## src/rtl/edge_det_multi.sv

```systemverilog
// Per-channel async-input synchroniser, persistence debounce and edge pulse with sticky flag.
// Latency SYNC_STAGES+FILT_LEN edges from a clean step to level/out; no backpressure, every qualifying edge pulses.
module edge_det_multi #(
  parameter int          N           = 4,
  parameter logic [N-1:0] INIT       = '0,
  parameter int          MODE        = 0,
  parameter int          SYNC_STAGES = 2,
  parameter int          FILT_LEN    = 1,
  localparam int         CW          = $clog2(FILT_LEN + 1)
) (
  input  logic         clk,
  input  logic         rst,
  input  logic [N-1:0] in,
  input  logic [N-1:0] clr,
  output logic [N-1:0] level,
  output logic [N-1:0] out,
  output logic [N-1:0] sticky
);

  localparam bit RISE = (MODE == 0) || (MODE == 2);
  localparam bit FALL = (MODE == 1) || (MODE == 2);

  if (!(MODE inside {0, 1, 2})) begin : g_bad_mode
    $error("edge_det_multi: MODE must be 0, 1 or 2");
  end
  if (SYNC_STAGES < 0 || SYNC_STAGES > 3) begin : g_bad_sync
    $error("edge_det_multi: SYNC_STAGES must be 0..3");
  end
  if (FILT_LEN < 1 || N < 1) begin : g_bad_len
    $error("edge_det_multi: FILT_LEN and N must be >= 1");
  end

  logic [N-1:0]  s;
  logic [N-1:0]  chg;
  logic [N-1:0]  hit;
  logic [CW-1:0] cnt [N];

  if (SYNC_STAGES == 0) begin : g_nosync
    assign s = in;
  end else begin : g_sync
    logic [N-1:0] sq [SYNC_STAGES];

    always_ff @(posedge clk or negedge rst) begin
      if (!rst) begin
        for (int k = 0; k < SYNC_STAGES; k++) sq[k] <= INIT;
      end else begin
        sq[0] <= in;
        for (int k = 1; k < SYNC_STAGES; k++) sq[k] <= sq[k-1];
      end
    end

    assign s = sq[SYNC_STAGES-1];
  end

  // The level flips only once the mismatch has persisted for FILT_LEN consecutive edges.
  always_comb begin
    chg = '0;
    hit = '0;
    for (int i = 0; i < N; i++) begin
      chg[i] = (s[i] != level[i]) && (cnt[i] == CW'(FILT_LEN - 1));
      hit[i] = chg[i] && ((RISE && s[i]) || (FALL && !s[i]));
    end
  end

  always_ff @(posedge clk or negedge rst) begin
    if (!rst) begin
      level  <= INIT;
      out    <= '0;
      sticky <= '0;
      for (int i = 0; i < N; i++) cnt[i] <= '0;
    end else begin
      level  <= level ^ chg;
      out    <= hit;
      // A new event takes priority over a clear in the same cycle.
      sticky <= hit | (sticky & ~clr);
      for (int i = 0; i < N; i++) begin
        if ((s[i] == level[i]) || chg[i]) cnt[i] <= '0;
        else                              cnt[i] <= cnt[i] + CW'(1);
      end
    end
  end

endmodule

```

## config.mk

```make
export PLATFORM = asap7
export DESIGN_NAME = edge_det_multi
export DESIGN_NICKNAME = d
export VERILOG_FILES = /design/src/rtl/edge_det_multi.sv
export SDC_FILE = /design/constraint.sdc
export NUM_CORES = 1
export LEC_CHECK = 0
export BUFFER_PORTS_ARGS = -buffer_cell BUFx4_ASAP7_75t_R
export CORE_ASPECT_RATIO = 1.5
export CORE_MARGIN = 1.2
export CORE_UTILIZATION = 30
export CORNER = TC
export DETAILED_ROUTE_END_ITERATION = 8
export REMOVE_ABC_BUFFERS = 1
export SYNTH_ARGS = -nofsm -noshare
export SYNTH_HDL_FRONTEND = slang
export SYNTH_SLANG_ARGS = --single-unit
```

## constraint.sdc

```tcl
# times in ps, capacitances in fF
create_clock -name clk -period 330 [get_ports clk]
set_clock_uncertainty 5 [all_clocks]
set_input_delay 66 -clock clk [delete_from_list [all_inputs] [get_ports clk]]
set_output_delay 66 -clock clk [all_outputs]
set_load 0.5 [all_outputs]
```

==> results of run 1 <==
cell usage after synthesis:
library cell | number | area share (%)
DFFASRHQNx1 | 20 | 76
INVx1 | 12 | 5.3
INVx3 | 7 | 5.1
AND2x4 | 4 | 5.9
OAI22x1 | 4 | 5.9
INVx4 | 1 | 0.88
TIEHIx1 | 1 | 0.44
cell type report:
type                    count  area, sq um
inverters                  20        1.123
tie cells                  20       0.8748
repair buffers             21        2.143
clock buffers               3       0.2187
fillers                   177        16.78
multi-input cells           8        1.166
well taps                  50        1.458
flip-flops and latches     20        7.582
flip-flops by register name, indices dropped and copies added, names as in the netlist:
register / flops
s: 4
level: 4
g_sync.sq: 4
sticky: 4
out: 4
metrics by stage:
step | area (sq um) | setup WS (ps) | cells | util (%)
4_1_cts | 14.57 | 96.94 | 142 | 46.47
3_3_place_gp | 14.35 | 154.4 | 139 | 45.77
2_1_floorplan | 10.75 | 178.9 | 68 | -
5_1_grt | 14.57 | 90.60 | 142 | 46.47
3_5_place_dp | 14.35 | 153.2 | 139 | 45.77
6_report | 14.57 | 97.67 | 142 | 46.47
worst max-delay path: stages (launching register included):
cell         delay [ps]
DFFASRHQNx1          76
INVx3                15
BUFx4                25
report_power, final:
group,switching [mW],internal (mW),leakage [nW]
clock network,0.0198,0.00953,0.205
logic,0.00658,0.00927,4.68
registers,0.00320,0.0589,3.51
total,0.0295,0.0777,8.39
routing by layer:
metal	track usage (%)	vias up	share of wire, %
M7	0	-	0
M5	2.331	2	8.8
M6	0	0	0
M2	5.455	288	34
M1	-	200	-
M3	5.602	27	46
M4	1.998	15	10
kinds of logic after synthesis:
family          after synthesis
other cells                   1
simple gates                  4
buf+inv                      20
flops                        20
compound gates                4
cell usage in the layout, fill, tap and decap left out:
| cell | count |
|---|---|
| BUFx4 | 21 |
| DFFASRHQNx1 | 20 |
| TIEHIx1 | 20 |
| INVx1 | 12 |
| INVx3 | 7 |
| AND2x4 | 4 |
| OAI22x1 | 4 |
| BUFx2 | 3 |
| INVx4 | 1 |
worst paths after layout:
check	from	end	slack, ps	depth (start not counted)
hold / removal	rst	g_sync.sq[7]$_DFF_PN0_	14	1
hold reg to reg	g_sync.sq[7]$_DFF_PN0_	s[3]$_DFF_PN0_	40	1
setup reg to reg	s[0]$_DFF_PN0_	out[0]$_DFF_PN0_	202	2
min in group clk	in[2]	g_sync.sq[6]$_DFF_PN0_	19	1
setup / recovery	level[2]$_DFF_PN0_	level[2]	98	2
max in group asynchronous	rst	g_sync.sq[5]$_DFF_PN0_	283	1
==> metrics.md, run 1 <==
| Metric | Value |
|---|---|
| Via-to-Cell Ratio | 3.746 |
| Post_cts resized | 0 |
| Compound-Gate Fraction of Synth Area | 5.882% |
| Post-synthesis simple-gate area fraction | 5.882% |
| Post-cts hold buffer count | 0 |
| Ports | 22 |
| Crit Path Category | reg -> out |
| Drt pass-1 iters | 2 |
| RSZ-0062 raised after global routing | no |
| Post-Synthesis Cells | 49 |
| Max-Cap Viols | 0 |
| H-tree Lvls | 1 |
| Setup_tns | 0 ps |
| Die span in y | around 9.4 um |
| Vias | 532 |
| Seq/Total Area, Yosys | between 70 and 80% |
| Max transition margin | 83.78% |
| Core area | around 31 sq um |
| Clk slew on worst S/H paths | ~32 ps |
| Power Total | 107.3 uW |
| Diode count | 0 |
| Final Setup Violations | 0 |
| Worst Setup End Kind | output pin |
| Drt wl/cell | 0.9648 um |
| Final net count | about 100 |
| First-pass GRT wire length | 253 um |
| Status | completed |
| Routability congestion estimate | approximately 0.47 |
| Lkg Pwr | 8.395 nW |
| Hold WC Path Type | in -> async |
| Final Hold Fails | 0 |
| Area Overhead vs Synth | 46.92% |
| PortBufs | 21 |
| Syn avg cell area | 0.2023 sq um |
| Num CTS Buffers | 3 |
| Clk sinks | 20 |
| Tcrit/Tclk final | 70.40% |
| Synth Register Bits | 20 |
| Grt total ovfl | 0 |
| Initial Util | 31.63% |
| Total wire length | 137 um |
| Main combinational cell family by area after synthesis | buffers and inverters |
| Worst Tran Pin Value | 51.90 ps |
| Vias in the first global route | 564 |
| Crit path time final | approximately 230 ps |
| Hold_ws | 14.35 ps |
| Largest net degree at the start of global routing | 21 |
| First DRT Iteration DRCs | 18 |
| Worst endpoint data arrival time | 161 ps |
| Top fanout value on the critical path | 2 |
| Netlist cell types | 7 |
| Post-CTS Setup Bufs | 0 |
| Pwr Density | 7365 mW/mm^2 |
| Num rows | 25 |
| Syn Std Cell Area | 9.914 sq um |
| Die area | 66.96 sq um |
| Gr usage total | 3.091% |
| Critical Path RT | 259 ps |
| Dpl hpwl | ~110 um |
| Synth Warn # | 1 |
| Wire length on M4 | ~14 um |
| Root buffer cell | BUFx2 |
| CTS Buffer Depth | 2 |
| Share of layout cells above drive strength 1 | 39.13% |
| Adder and majority gate portion of the synthesized area | 0% |
| TritonCTS clock tree | done |
| Critical path launch point type | flop |
| Max Slew Vio Count | 0 |
| Max IR drop VDD | 0.002100 V |
| M3 WL | around 63 um |
| XOR/XNOR Fraction of Synth Area | 0% |
| DRC violations left | 0 |
| ANT nets after route | 0 |
| Worst-Skew Late Latency | 45 ps |
| Max Freq | 4304 MHz |
| M2 wire length | ~47 um |
| DIE WIDTH | between 7 and 8 um |
No activity file was read; power rests on OpenSTA's default activity.
==> run 2: changes to the inputs <==
clock period = 220 ps   (was 330 ps; I/O delays follow)
==> run 2 against run 1 <==
Against the previous run:
- routed wire length rose by 1.5%
- register-to-register slack got worse by 110 ps
- power rose by 52%
- count of clock-buffer cells in the layout did not move
- clock power rose by 50%
- utilization rose by 1.9 points
- cell count rose by 5.6%
- via count rose by 5.5%
- critical path type unchanged
- critical endpoint unchanged
==> metrics.md, run 2 (same netlist as run 1, synthesis figures left out) <==
| Metric | Value |
|---|---|
| DIE WIDTH | 7.093 um |
| Worst endpoint data arrival time | about 160 ps |
| Max-Cap Viols | 0 |
| Max Slew Vio Count | 0 |
| Total wire length | about 140 um |
| First-pass GRT wire length | 258 um |
| Via-to-Cell Ratio | 3.740 |
| RSZ-0062 raised after global routing | no |
| Part of the power in registers | 57.1% |
| Combinational fraction of design power | 16.0% |
| Final Setup Violations | 0 |
| Post-CTS Setup Bufs | 0 |
| Num rows | 25 |
| Root buffer cell | BUFx2 |
| Routability congestion estimate | 0.4679 |
| Crit path time final | 208.9 ps |
| First DRT Iteration DRCs | 17 |
| Fillcell total | 172 |
| Post-DP Area | approximately 14 sq um |
| Vias | 561 |
| TritonCTS clock tree | done |
| Lkg Pwr | between 8 and 9 nW |
| Drt wl/cell | 0.9267 um |
| Crit Path Category | reg -> out |
| Pwr Density | 10780 mW/mm^2 |
| Final Hold Fails | 0 |
| Hold WC Path Type | in -> reg |
| Critical Path RT | 171 ps |
| Part of the power in the clock network | 26.9% |
| Clk slew on worst S/H paths | about 31 ps |
| Critical path cell sequence | INVx3 > BUFx4 |
| Setup_tns | 0 ps |
| Int Pwr | ~120 uW |
| Ports | 22 |
| Clk sinks | 20 |
| Worst-Skew Late Latency | 45 ps |
| Diode count | 0 |
| CTS Buffer Depth | 2 |
| Gr usage total | 3.134% |
| Share of layout cells above drive strength 1 | 44.00% |
| Largest net degree at the start of global routing | 21 |
| H-tree Lvls | 1 |
| Final net count | 112 |
| Post-route cell area | 15.15 sq um |
| Post-cts hold buffer count | 5 |
| Worst Tran Pin Value | 48.73 ps |
| Top fanout value on the critical path | 2 |
| Drt pass-1 iters | 2 |
| Initial Util | between 30% and 40% |
| Most frequent cells in the layout | 21 x BUFx4, 20 x DFFASRHQNx1, 20 x TIEHIx1 |
| Grt total ovfl | 0 |
| Switch share | 27.49% |
| Tcrit/Tclk final | 94.93% |
| Worst Setup End Kind | output pin |
| Max IR drop VDD | about 0.0032 V |
| Biggest cell delay along the critical path | around 76 ps |
| ANT nets after route | 0 |
| Area Overhead vs Synth | 52.80% |
| Max transition margin | 84.77% |
| Die area | about 67 sq um |
| PortBufs | 21 |
| Max Freq | 4788 MHz |
| Status | completed |
| DRC violations left | 0 |
| Critical path launch point type | flop |
| Die span in y | around 9.4 um |
| Vias in the first global route | 580 |
| Dpl hpwl | 113.5 um |
| Num CTS Buffers | 3 |
| Psw | 44.90 uW |
| Post_cts resized | 0 |
| Core area | 31.35 sq um |
| Slowest cell on crit path | DFFASRHQNx1 |
| Commonest non-fill, non-tap cell in the layout | BUFx4 |
run 2: cell count changes in the layout (fill, tap and decap cells not counted):
cell   change
BUFx2      +8
run 2: critical path, delay by kind of cell, from the launching register on:
kind / cells / cell delay [ps]
buffers and inverters: 2 / 39
DFF: 1 / 76
run 2: final timing paths:
check                                              end  slack [ps]  cells after the start                   start
worst max-delay path                          level[2]          11                      2      level[2]$_DFF_PN0_
max in group asynchronous       g_sync.sq[4]$_DFF_PN0_         181                      2                     rst
min in group asynchronous               s[2]$_DFF_PN0_           9                      2                     rst
worst min register to register          s[3]$_DFF_PN0_          40                      1  g_sync.sq[7]$_DFF_PN0_
worst max register to register        out[0]$_DFF_PN0_          92                      2          s[0]$_DFF_PN0_
worst min-delay path               sticky[1]$_DFF_PN0_           4                      2                  clr[1]
run 2: metal layers:
layer,global-route usage (%),routed length [um],up-vias
M7,0,0,-
M6,0,0,0
M5,2.331,10,0
M4,1.935,13,13
M3,5.789,67,27
M2,5.511,48,305
M1,-,-,216
run 2: layout make-up:
class / count / area [sq um] / area share, %
multi-input combinational: 8 / 1.166 / 7.700
tap: 50 / 1.458 / 9.625
tie: 20 / 0.8748 / 5.775
inverter: 20 / 1.123 / 7.411
sequential: 20 / 7.582 / 50.05
timing repair buffer: 29 / 2.726 / 18.00
clock buffer: 3 / 0.2187 / 1.444
run 2: through the flow:
stage	instances	power (mW)	hold WS, ps	util, %	setup WS (ps)
finish	150	0.1633	4.072	48.33	11.14
global route	150	0.1709	0.4643	48.33	2.741
CTS	147	0.1644	1.470	47.63	8.936
detailed placement	139	0.1200	42.38	45.77	65.22
global placement	139	0.1195	41.68	45.77	66.37
floorplan	68	0.1051	17.84	-	90.93
run 2: power by group through the flow:
stage	logic (mW)	clock network (mW)	registers, mW
after floorplan	0.00961	0	0.0955
after global placement	0.0238	0	0.0957
after detailed placement	0.0241	0	0.0959
after CTS	0.0256	0.0456	0.0933
after global routing	0.0281	0.0492	0.0936
final	0.0262	0.0440	0.0932
==> run 3: changes to the inputs <==
ABC_AREA = 1   (was unset)
==> run 3 against run 2 <==
Against the previous run:
- critical path depth stayed put
- largest cell class unchanged
- largest power group unchanged
- clock power up 38%
- synthesized area is 8.1% higher
- sequential power shrank 0.5%
- critical path type unchanged
- register-to-register slack got worse by 3 ps
- worst hold slack improved by 3.7 ps
- first-iteration DRC count fell by 35%
==> metrics.md, run 3 <==
| Metric | Value |
|---|---|
| Post-route cell area | approximately 16 sq um |
| Die span in y | 9.719 um |
| Drt pass-1 iters | 2 |
| Critical path cell sequence | INVx1 > BUFx4 |
| Top cells by count, synth | 20 x DFFASRHQNx1, 16 x INVx1, 8 x NAND2x2 |
| Most frequent cells in the layout | 21 x BUFx4, 20 x DFFASRHQNx1, 20 x TIEHIx1 |
| Worst Tran Pin Value | 47.78 ps |
| Initial Util | 31.76% |
| Commonest non-fill, non-tap cell in the layout | BUFx4 |
| Seq/Total Area, Yosys | roughly 71% |
| Syn Std Cell Area | 10.72 sq um |
| Max-Cap Viols | 0 |
| Critical Path RT | 171 ps |
| Worst endpoint data arrival time | 160 ps |
| Synth Warn # | 1 |
| CTS Buffer Depth | 2 |
| Crit path time final | 209.0 ps |
| DRC violations left | 0 |
| Synth area leaders | DFFASRHQNx1 71%, NAND2x2 11%, INVx1 6.5% |
| Root buffer cell | BUFx2 |
| Dpl hpwl | 118.4 um |
| DIE WIDTH | 7.279 um |
| Top fanout value on the critical path | 2 |
| Via-to-Cell Ratio | roughly 3.5 |
| Setup_tns | 0 ps |
| Vias | 562 |
| TritonCTS clock tree | done |
| Final net count | 121 |
| Hold WC Path Type | in -> async |
| Post-DP Area | approximately 15 sq um |
| Num CTS Buffers | 3 |
| Post-Synthesis Cells | 61 |
| Critical path launch point type | flop |
| Slack of the worst reg-to-reg path | 89 ps |
| Slowest cell on crit path | DFFASRHQNx1 |
| Status | completed |
| Max IR drop VDD | 0.004092 V |
| Ys async rst share | 100.0% |
| Post_cts resized | 0 |
| Final Hold Fails | 0 |
| Biggest cell delay along the critical path | approximately 75 ps |
| ANT nets after route | 0 |
| Fillcell total | ~190 |
| Max Slew Vio Count | 0 |
| Share of Yosys cell area claimed by the top area cell type | between 70% and 80% |
| Worst reg2reg path depth | 3 |
| Clk sinks | 20 |
| Syn avg cell area | about 0.18 sq um |
| First-pass GRT wire length | around 260 um |
| Max Freq | 4784 MHz |
| Diode count | 0 |
| Gr usage total | 2.909% |
| Routability congestion estimate | 0.4637 |
| Largest net degree at the start of global routing | 21 |
| Final Setup Violations | 0 |
| Total wire length | 143 um |
| Num rows | 26 |
| Area leader, netlist | DFFASRHQNx1 |
| FF-to-FF Start | s[3]$_DFF_PN0_ |
| RR Endpoint | sticky[3]$_DFF_PN0_ |
| Die area | between 70 and 80 sq um |
| Core area | approximately 34 sq um |
| Ports | 22 |
| RSZ-0062 raised after global routing | no |
| Count leader, synth | DFFASRHQNx1 |
| Clk slew on worst S/H paths | 34 ps |
| Share of layout cells above drive strength 1 | 45.45% |
| Vias in the first global route | 628 |
| Synth Register Bits | 20 |
| Lkg Pwr | 9.429 nW |
| Worst-Skew Late Latency | 46 ps |
| PortBufs | 21 |
| Max transition margin | 85.07% |
| Tcrit/Tclk final | 95.02% |
| Area Overhead vs Synth | 48.98% |
| Synth Flop Type | DFFASRHQNx1 |
| First DRT Iteration DRCs | 11 |
| Pwr Density | around 11000 mW/mm^2 |
| H-tree Lvls | 1 |
| Worst Setup End Kind | output pin |
| Netlist cell types | 8 |
| Grt total ovfl | 0 |
| Drt wl/cell | 0.8827 um |
| Crit Path Category | reg -> out |
## run 3: timing repair
action,in CTS,in global routing
hold buffers,5,0
hold endpoints to repair,24,0
setup endpoints to repair,0,0
setup buffers,0,0
## run 3: worst max path at each step
stage,from,to,slack [ps],depth (start not counted)
final,level[1]$_DFF_PN0_,level[1],11,2
after global routing,level[1]$_DFF_PN0_,level[1],2,2
after CTS,level[1]$_DFF_PN0_,level[1],10,2
after detailed placement,level[1]$_DFF_PN0_,level[1],67,2
after global placement,level[0]$_DFF_PN0_,level[0],68,2
after floorplan,s[0]$_DFF_PN0_,sticky[0]$_DFF_PN0_,95,3
## run 3: cell type report
class,count,area (sq um),share of cell area (%)
Sequential cell,20,7.582,47.49
Timing Repair Buffer,26,2.508,15.71
Inverter,28,1.575,9.863
Multi-Input combinational cell,12,1.516,9.498
Tap cell,52,1.516,9.498
Tie cell,20,0.8748,5.479
Clock buffer,4,0.3937,2.466
## run 3: cells by family (layout without fill, tap and decap cells)
logic type | Yosys count | count (layout) | synth area share, %
buf+inv | 28 | 58 | 14.69
simple gates | 12 | 12 | 14.15
other cells | 1 | 20 | 0.4082
flops | 20 | 20 | 70.75
## run 3: routing by layer
metal	vias to the layer above	routed length, um	global-route usage, %
M1	231	-	-
M2	293	48	5.281
M3	26	77	6.083
M4	12	12	1.458
M5	0	6	1.320
M6	0	0	0
M7	-	0	0
## run 3: stage by stage
step	util [%]	setup WS [ps]	power (mW)	hold slack (ps)	std cells
2_1_floorplan	-	94.59	0.1087	17.84	80
3_3_place_gp	45.07	68.21	0.1229	42.11	153
3_5_place_dp	45.07	67.02	0.1234	42.58	153
4_1_cts	47.32	10.13	0.1840	8.014	162
5_1_grt	47.32	2.136	0.1901	5.162	162
6_report	47.32	10.96	0.1825	7.753	162
## run 3: critical path: cells and delay by family, from the launching register on
kind / cells / cell delay (ps)
buffers and inverters: 2 / 39
DFF: 1 / 75
## run 3: report_power, final
group | total [mW] | switching (mW) | leakage (nW) | internal (mW)
Combinational | 0.0291 | 0.0139 | 5.48 | 0.0152
Sequential | 0.0927 | 0.00433 | 3.51 | 0.0883
Clock | 0.0607 | 0.0314 | 0.443 | 0.0293
